**config.mk**
```make
export PLATFORM = asap7
export DESIGN_NAME = fetch_stage
export DESIGN_NICKNAME = d
export VERILOG_FILES = /design/src/rtl/fetch_stage_pkg.sv /design/src/rtl/fetch_stage_if_id_reg.sv /design/src/rtl/fetch_stage.sv
export SDC_FILE = /design/constraint.sdc
export NUM_CORES = 1
export LEC_CHECK = 0
export BUFFER_PORTS_ARGS = -buffer_cell BUFx2_ASAP7_75t_R
export CAP_MARGIN = 20
export CELL_PAD_IN_SITES_DETAIL_PLACEMENT = 0
export CELL_PAD_IN_SITES_GLOBAL_PLACEMENT = 2
export CORE_MARGIN = 0.5
export CORE_UTILIZATION = 34
export CORNER = TC
export CTS_BUF_LIST = BUFx8_ASAP7_75t_R
export CTS_CLUSTER_SIZE = 20
export DETAILED_ROUTE_END_ITERATION = 10
export GPL_TIMING_DRIVEN = 0
export PLACE_DENSITY_LB_ADDON = 0.12
export SKIP_CTS_REPAIR_TIMING = 1
export SLEW_MARGIN = 10
export SYNTH_ARGS = -nofsm -noshare
export SYNTH_HDL_FRONTEND = slang
export SYNTH_SLANG_ARGS = --single-unit
```
**constraint.sdc**
```tcl
# times in ps, capacitances in fF
create_clock -name clk -period 390 [get_ports clk]
set_input_delay 39 -clock clk [delete_from_list [all_inputs] [get_ports clk]]
set_output_delay 39 -clock clk [all_outputs]
set_load 5 [all_outputs]
```
**src/rtl/fetch_stage_pkg.sv**
```systemverilog
// rtl/fetch_stage_pkg.sv - core-wide pipeline constants, IF/ID bundle and fetch state enum
package fetch_stage_pkg;

    localparam int XLEN = 32;
    localparam int INSTR_W = 32;
    localparam logic [XLEN-1:0] RESET_PC = 32'h0000_0000;
    localparam logic [INSTR_W-1:0] NOP_INSTR = 32'h0000_0013;

    typedef enum logic {
        RUN,
        FAULTED
    } fetch_state_t;

    typedef struct packed {
        logic [XLEN-1:0]    pc;
        logic [XLEN-1:0]    pc4;
        logic [INSTR_W-1:0] instr;
        logic               valid;
        logic               fault;
    } if_id_t;

    // Empty slot: addi x0,x0,0 with no PC association.
    function automatic if_id_t bubble_slot();
        if_id_t b;
        b.pc    = '0;
        b.pc4   = '0;
        b.instr = NOP_INSTR;
        b.valid = 1'b0;
        b.fault = 1'b0;
        return b;
    endfunction

endpackage

```
**src/rtl/fetch_stage_if_id_reg.sv**
```systemverilog
// rtl/fetch_stage_if_id_reg.sv - IF/ID pipeline register with stall hold and bubble insert
module if_id_reg
    import fetch_stage_pkg::*;
(
    input  logic   clk,
    input  logic   reset,
    input  logic   hold,
    input  logic   bubble,
    input  if_id_t d,
    output if_id_t q
);

    // A bubble must win over hold so that flush during a stall still empties the slot.
    always_ff @(posedge clk) begin
        if (reset) begin
            q <= bubble_slot();
        end else if (bubble) begin
            q <= bubble_slot();
        end else if (!hold) begin
            q <= d;
        end
    end

endmodule

```
**src/rtl/fetch_stage.sv**
```systemverilog
// rtl/fetch_stage.sv - instruction fetch: PC, fault FSM and IF/ID register
module fetch_stage
    import fetch_stage_pkg::*;
#(
    parameter int IMEM_BYTES = 1024
) (
    input  logic            clk,
    input  logic            reset,
    input  logic            stall,
    input  logic            flush,
    input  logic            redirect,
    input  logic [XLEN-1:0] redirect_pc,
    output logic [XLEN-1:0] imem_addr,
    input  logic [31:0]     imem_instr,
    output logic [XLEN-1:0] if_id_pc,
    output logic [XLEN-1:0] if_id_pc4,
    output logic [31:0]     if_id_instr,
    output logic            if_id_valid,
    output logic            if_id_fault,
    output logic [31:0]     fetch_count
);

    localparam logic [XLEN-1:0] LAST_PC = XLEN'(IMEM_BYTES - 4);

    fetch_state_t    state_q, state_d;
    logic [XLEN-1:0] pc_q, pc_d;
    logic [XLEN-1:0] pc_plus4;
    logic [31:0]     count_q;
    logic            count_inc;
    logic            pc_legal;
    logic            slot_bubble;
    logic            slot_hold;
    if_id_t          slot_d, slot_q;

    assign pc_plus4 = pc_q + XLEN'(4);
    assign pc_legal = (pc_q[1:0] == 2'b00) && (pc_q <= LAST_PC);
    assign imem_addr = pc_q;

    always_ff @(posedge clk) begin
        if (reset) begin
            state_q <= RUN;
            pc_q    <= RESET_PC;
            count_q <= '0;
        end else begin
            state_q <= state_d;
            pc_q    <= pc_d;
            if (count_inc) begin
                count_q <= count_q + 32'd1;
            end
        end
    end

    always_comb begin
        state_d      = state_q;
        pc_d         = pc_q;
        count_inc    = 1'b0;
        slot_bubble  = 1'b0;
        slot_hold    = 1'b0;
        slot_d.pc    = pc_q;
        slot_d.pc4   = pc_plus4;
        slot_d.instr = imem_instr;
        slot_d.valid = 1'b1;
        slot_d.fault = 1'b0;

        if (redirect) begin
            pc_d        = redirect_pc;
            state_d     = RUN;
            slot_bubble = 1'b1;
        end else if (stall) begin
            slot_hold   = 1'b1;
            slot_bubble = flush;
        end else if (state_q == RUN) begin
            if (pc_legal) begin
                pc_d        = pc_plus4;
                slot_bubble = flush;
                count_inc   = !flush;
            end else if (flush) begin
                // Killed slot: stay in RUN so the fault is reported on the next unflushed cycle.
                slot_bubble = 1'b1;
            end else begin
                slot_d.instr = NOP_INSTR;
                slot_d.fault = 1'b1;
                state_d      = FAULTED;
            end
        end else begin
            slot_bubble = 1'b1;
        end
    end

    if_id_reg u_if_id_reg (
        .clk    (clk),
        .reset  (reset),
        .hold   (slot_hold),
        .bubble (slot_bubble),
        .d      (slot_d),
        .q      (slot_q)
    );

    assign if_id_pc    = slot_q.pc;
    assign if_id_pc4   = slot_q.pc4;
    assign if_id_instr = slot_q.instr;
    assign if_id_valid = slot_q.valid;
    assign if_id_fault = slot_q.fault;
    assign fetch_count = count_q;

endmodule

```
==> results of run 1 <==
[sequential cells by signal, summed over array words and instances, names as in the netlist]
signal and cells:
state_q 1, fetch_count 32, u_if_id_reg.q 96, imem_addr 32
[power by group]
part	leakage, nW	switching, mW	internal, mW
clock	5.38	0.186	0.175
combinational	97.5	0.0882	0.0707
sequential	35.5	0.00935	0.503
total	138	0.283	0.749
[how the worst max path moves through the flow]
stage / from / end / slack, ps
3_5_place_dp: state_q$_SDFFE_PP0N_ / fetch_count[15]$_SDFFE_PP0P_ / 47
3_3_place_gp: state_q$_SDFFE_PP0N_ / fetch_count[19]$_SDFFE_PP0P_ / 47
4_1_cts: state_q$_SDFFE_PP0N_ / fetch_count[28]$_SDFFE_PP0P_ / 49
5_1_grt: state_q$_SDFFE_PP0N_ / fetch_count[28]$_SDFFE_PP0P_ / 36
6_report: state_q$_SDFFE_PP0N_ / fetch_count[19]$_SDFFE_PP0P_ / 49
2_1_floorplan: imem_addr[3]$_SDFFE_PP0P_ / u_if_id_reg.q[60]$_SDFFE_PP0N_ / 84
[cell type report]
class	instances	area, sq um	area share [%]
multi-input combinational	584	58.3	40.1
sequential	161	46.9	32.2
timing repair buffer	232	16.9	11.6
buffer	104	7.71	5.30
inverter	171	7.48	5.14
tap	138	4.02	2.76
clock buffer	19	3.32	2.28
clock inverter	13	0.860	0.591
[synth_stat cells]
| cell type | number |
|---|---|
| NOR2x1 | 30 |
| AND3x1 | 73 |
| AND2x2 | 90 |
| AO32x1 | 8 |
| NAND2x1 | 21 |
| INVx1 | 171 |
| OR3x1 | 42 |
| NOR3x1 | 4 |
| AND4x1 | 12 |
| AOI211x1 | 4 |
| OA21x2 | 30 |
| AO221x1 | 1 |
| OAI21x1 | 12 |
| OA211x2 | 38 |
| OA31x2 | 4 |
| OR4x2 | 1 |
| AOI21x1 | 7 |
| DFFHQNx1 | 161 |
| AND5x1 | 14 |
| AO21x1 | 106 |
| OR3x2 | 1 |
| BUFx6f | 1 |
| OAI22x1 | 3 |
| OR5x1 | 12 |
| NAND3x1 | 1 |
| XNOR2x2 | 14 |
| OR2x2 | 10 |
| BUFx3 | 4 |
| BUFx2 | 99 |
| AOI22x1 | 3 |
| AO31x2 | 4 |
| OR4x1 | 38 |
| AOI221x1 | 1 |
[routing by layer]
layer  wire [microns]  part of all wire, %
M7                  0                    0
M6                  0                    0
M5                 99                  2.9
M4                222                  6.6
M3               1500                   45
M2               1540                   46
[cell families (layout without fill, tap and decap cells)]
family / after synthesis / count (layout) / share of synthesized area, %
XOR/XNOR: 14 / 14 / 1.86
flip-flops: 161 / 161 / 39.0
AO/OA/AOI/OAI: 221 / 221 / 19.6
AND/OR/NAND/NOR: 349 / 349 / 26.9
buffers and inverters: 275 / 539 / 12.6
[stage by stage]
stage | utilization (%) | area [sq um] | power, mW
final | 41.7 | 146 | 1.03
after global routing | 41.7 | 146 | 1.06
after CTS | 41.6 | 145 | 1.04
after detailed placement | 40.4 | 141 | 0.689
after global placement | 40.4 | 141 | 0.689
after floorplan | - | 120 | 0.645
[cells in the final DEF (no fill, tap or decap), drive strengths merged]
cell type  instances
AOI221             1
DFFHQN           161
OR4               39
OR5               12
OA21              30
AOI22              3
OR2               10
AO21             106
NAND3              1
NAND2             21
OA211             38
OR3               43
AND5              14
AO31               4
OA31               4
NOR2              30
INV              184
XNOR2             14
BUF              355
AND2              90
OAI21             12
AOI21              7
AOI211             4
AO221              1
AND4              12
NOR3               4
AND3              73
AO32               8
OAI22              3
[worst reg2reg max path, stage delays in order, from the launching register on]
cell	delay (ps)
DFFHQNx1	73
INVx1	19
OR4x1	54
OR4x1	68
BUFx2	49
OR5x1	55
OAI21x1	10
==> summary.md, run 1 <==
| Metric | Value |
|---|---|
| Status | `finished, final reports clean` |
| Worst r2r dst | `fetch_count[19]$_SDFFE_PP0P_` |
| Max Clock Skew | `slightly above 5 ps` |
| M4 usage | `around 2.4%` |
| DR iter-0 viols | `140` |
| Synth warn | `1` |
| Reg2reg path depth | `6` |
| Crit Path Max Fanout | `10` |
| Final setup fails | `0` |
| Seq/Total Area, Yosys | `39.0%` |
| Worst rel slew slack | `roughly three quarters` |
| Total stage count of the critical path | `6` |
| Syn Area/Cell | `0.118 sq um` |
| 1st-pass router iterations | `3` |
| H-tree lvl count | `4` |
| Largest net degree at the start of global routing | `17` |
| TritonCTS clock tree | `done` |
| Area delta synth->final | `20.9%` |
| Max-Cap Viols | `0` |
| Min-delay src | `redirect_pc[1]` |
| Placer congestion estimate | `0.546` |
| WL/cell | `2.36 microns` |
| Setup TNS | `0 ps` |
| Total global routing overflow | `0` |
| Most utilized layer in the global route result | `M2` |
| Gr usage total | `approximately 10%` |
| Delay-heaviest family, CP | `simple AND/OR/NAND/NOR gates` |
| Tightest Pin Transition | `83.5 ps` |
| Fmax | `2930 MHz` |
| Worst Setup End Kind | `flip-flop` |
| Fin nets | `1340` |
| Worst setup SP type | `flip-flop` |
| Port bufs | `228` |
| Slowest cell on crit path | `DFFHQNx1` |
| Setup WS post-layout | `48.7 ps` |
| Worst hold path depth | `2` |
| Latest clock arrival within the worst-skew pair | `65 ps` |
| Clk slew on worst S/H paths | `18 ps` |
| M2 Use GR | `26.2%` |
| RSZ-0062 raised after global routing | `false` |
| Fillers | `roughly 2000` |
| Number of library cell types mapped by synthesis | `33` |
| Total Wirelength | `3.36 mm` |
| Antenna viol nets, final | `0` |
| Top cell type's share of synthesized area | `39.0%` |
| Largest area contributor in the synthesized netlist | `DFFHQNx1` |
| Final hold slack | `7.01 ps` |
| Worst R2R Start | `state_q$_SDFFE_PP0N_` |
| Worst hold path type | `input port to flip-flop` |
| Fraction of layout cells with a size suffix above 1 | `43.4%` |
| Total clock sinks | `between 150 and 200` |
| Non-Filler Instances | `1422` |
| Vias | `9827` |
| Worst Hold Path EP | `imem_addr[1]$_SDFFE_PP0P_` |
| Post-synthesis instance area | `120 sq um` |
| Worst R2R Setup Slack | `roughly 49 ps` |
| Period utilisation layout | `87.5%` |
| # IOs | `231` |
| Routed vias/inst | `around 7` |
| Drt drc | `0` |
| Syn nets | `1089` |
| Fin crit period | `341 ps` |
| Worst endpoint data arrival time | `392 ps` |
| Root Buffer Master | `BUFx8` |
| DP Cell Count | `1386` |
| CP bufs+invs | `2` |
| Type of the worst setup path | `flip-flop to flip-flop` |
| M3 GRT Util | `19.3%` |
| Vias in the first global route | `8977` |
| First-pass GRT wire length | `4.94 mm` |
| Pleak | `~140 nW` |
| Max VDD drop | `2.94 mV` |
| Yosys reg bits | `161` |
| CTS Buf Count | `17` |
| Diodes inserted | `0` |
| Die area | `393 sq um` |
| Die Y | `roughly 20 microns` |
| Pins Over Slew Limit | `0` |
| WP data required | `441 ps` |
| Placeable Area | `349 sq um` |
| Cells after Synth | `just over 1000` |
| Die width | `19.8 microns` |
| Pwr/cell area | `7090 nW/um^2` |
| Bufs on Longest Clock Path | `2` |
| DP HPWL | `roughly 2.6 mm` |
| Crit-path most repeated cell | `OR4x1` |
| Worst slack, placed | `roughly 47 ps` |
| Hold Fails Final Rpt | `0` |
| CP peak stage delay | `73 ps` |
| Initial core utilization | `34.5%` |
| CP Cell Sequence | `INVx1, OR4x1, OR4x1, BUFx2, OR5x1, OAI21x1` |
| Core Rows | `69` |
| Largest cells by area after synthesis | `DFFHQNx1, AO21x1, AND2x2` |
No activity file was read; power rests on OpenSTA's default activity.
==> run 2, diff against run 1 <==
--- a/config.mk
+++ b/config.mk
@@ -10,7 +10,7 @@
 export CELL_PAD_IN_SITES_DETAIL_PLACEMENT = 0
 export CELL_PAD_IN_SITES_GLOBAL_PLACEMENT = 2
 export CORE_MARGIN = 0.5
-export CORE_UTILIZATION = 34
+export CORE_UTILIZATION = 25
 export CORNER = TC
 export CTS_BUF_LIST = BUFx8_ASAP7_75t_R
 export CTS_CLUSTER_SIZE = 20
==> run 2 against run 1 <==
Against the previous run: clock skew is 0.66 ps lower; combinational power hardly changed; cell area is 0.73% higher; utilization is 11 points lower; sequential power hardly changed; final cell count is 2.0% higher; die area is 34% higher; via count hardly changed.
==> summary.md, run 2 (synthesized netlist as in run 1, its figures left out) <==
| Metric | Value |
|---|---|
| Status | `finished, final reports clean` |
| Root Buffer Master | `BUFx8` |
| Fmax | `between 2000 and 3000 MHz` |
| Worst Setup End Kind | `flip-flop` |
| Vias | `about 10000` |
| M4 wire len | `259 microns` |
| Pleak | `roughly 140 nW` |
| Post-route cell area | `147 sq um` |
| # IOs | `231` |
| Placed cell area | `142 sq um` |
| Max VDD drop | `3.90 mV` |
| Crit Path Max Fanout | `10` |
| Core Rows | `just over 80` |
| Initial core utilization | `25.2%` |
| Setup TNS | `0 ps` |
| Area of the multi-input gates | `58.3 sq um` |
| Diodes inserted | `0` |
| Pwr/cell area | `7130 nW/um^2` |
| Max-Cap Viols | `0` |
| Fin nets | `1344` |
| Worst hold path type | `input port to flip-flop` |
| M2 wire length | `around 1.7 mm` |
| Placer congestion estimate | `0.546` |
| H-tree lvl count | `4` |
| Fin crit period | `340 ps` |
| Vias in the first global route | `9179` |
| Die width | `23.0 microns` |
| Type of the worst setup path | `flip-flop to flip-flop` |
| Latest clock arrival within the worst-skew pair | `69 ps` |
| Layout Utilization | `30.7%` |
| Bufs on Longest Clock Path | `2` |
| Die Y | `23.0 microns` |
| DR top layer | `M5` |
| Final setup fails | `0` |
| Most frequent cells in the layout | `BUFx2, INVx1, DFFHQNx1` |
| Max Clock Skew | `4.48 ps` |
| Worst slack, placed | `45.0 ps` |
| TritonCTS clock tree | `done` |
| WP data required | `446 ps` |
| Port bufs | `228` |
| First-pass GRT wire length | `5.58 mm` |
| Routed wl M3 | `1.77 mm` |
| 1st-pass router iterations | `3` |
| Area delta synth->final | `21.7%` |
| Clk slew on worst S/H paths | `between 15 and 20 ps` |
| Worst endpoint data arrival time | `between 300 and 400 ps` |
| DP Cell Count | `about 1400` |
| DR iter-0 viols | `between 150 and 200` |
| Die area | `527 sq um` |
| Biggest register | `u_if_id_reg.q` |
| Drt drc | `0` |
| Max reg flops | `96` |
| CTS Buf Count | `17` |
| Hold Fails Final Rpt | `0` |
| RSZ-0062 raised after global routing | `false` |
| Total global routing overflow | `0` |
| Total Wirelength | `3.88 mm` |
| Register area | `46.9 sq um` |
| Gr usage total | `8.91%` |
| Period utilisation layout | `87.1%` |
| Worst rel slew slack | `around three quarters` |
| Most common cell after layout, fill and taps aside | `BUFx2` |
| Routed vias/inst | `between 6 and 7` |
| Fillers | `roughly 2500` |
| Pins Over Slew Limit | `0` |
| Worst setup SP type | `flip-flop` |
| Largest net degree at the start of global routing | `17` |
| Fraction of layout cells with a size suffix above 1 | `43.7%` |
| Antenna viol nets, final | `0` |
| Total clock sinks | `161` |
| WL/cell | `approximately 2.7 microns` |
| Non-Filler Instances | `approximately 1500` |
| Placeable Area | `478 sq um` |
| DP HPWL | `2.98 mm` |
| Tightest Pin Transition | `81.2 ps` |
| Setup WS post-layout | `50.4 ps` |
## run 2: where the power goes
group          leakage [nW]  total, mW  internal [mW]  switching (mW)
registers              35.5      0.512          0.502         0.00944
logic                  97.8      0.161         0.0712          0.0900
clock network          5.53      0.372          0.171           0.201
## run 2: final cells by class
cell class	instances	area share [%]
buffer	104	5.26
multi-input combinational	584	39.8
tap	162	3.22
clock inverter	14	0.756
timing repair buffer	236	11.7
sequential	161	32.0
clock buffer	18	2.15
inverter	171	5.10
## run 2: layer usage
metal,up-vias,track usage [%]
M7,-,0
M4,139,3.64
M6,0,0
M2,5324,20.9
M5,0,2.36
M1,3904,-
M3,463,16.8
## run 2: path summary, 6_finish.rpt
path | start | to | slack [ps] | cells after the start
hold / removal | imem_instr[30] | u_if_id_reg.q[32]$_SDFFE_PP0N_ | 7 | 3
hold reg to reg | fetch_count[12]$_SDFFE_PP0P_ | fetch_count[12]$_SDFFE_PP0P_ | 63 | 1
setup reg to reg | state_q$_SDFFE_PP0N_ | fetch_count[28]$_SDFFE_PP0P_ | 50 | 6
setup / recovery | state_q$_SDFFE_PP0N_ | fetch_count[28]$_SDFFE_PP0P_ | 50 | 6
## run 2: per-stage QoR
step	hold slack [ps]	power [mW]
after floorplan	44.2	0.645
after global placement	62.2	0.692
after detailed placement	62.2	0.692
after CTS	-14.4	1.06
after global routing	0.00856	1.08
final	7.29	1.05
## run 2: worst max-delay path: stages, from the launching register on
cell and delay, ps:
DFFHQNx1 74, INVx1 19, OR4x1 53, OR4x1 68
BUFx2 47, OR5x1 54, OAI21x1 10
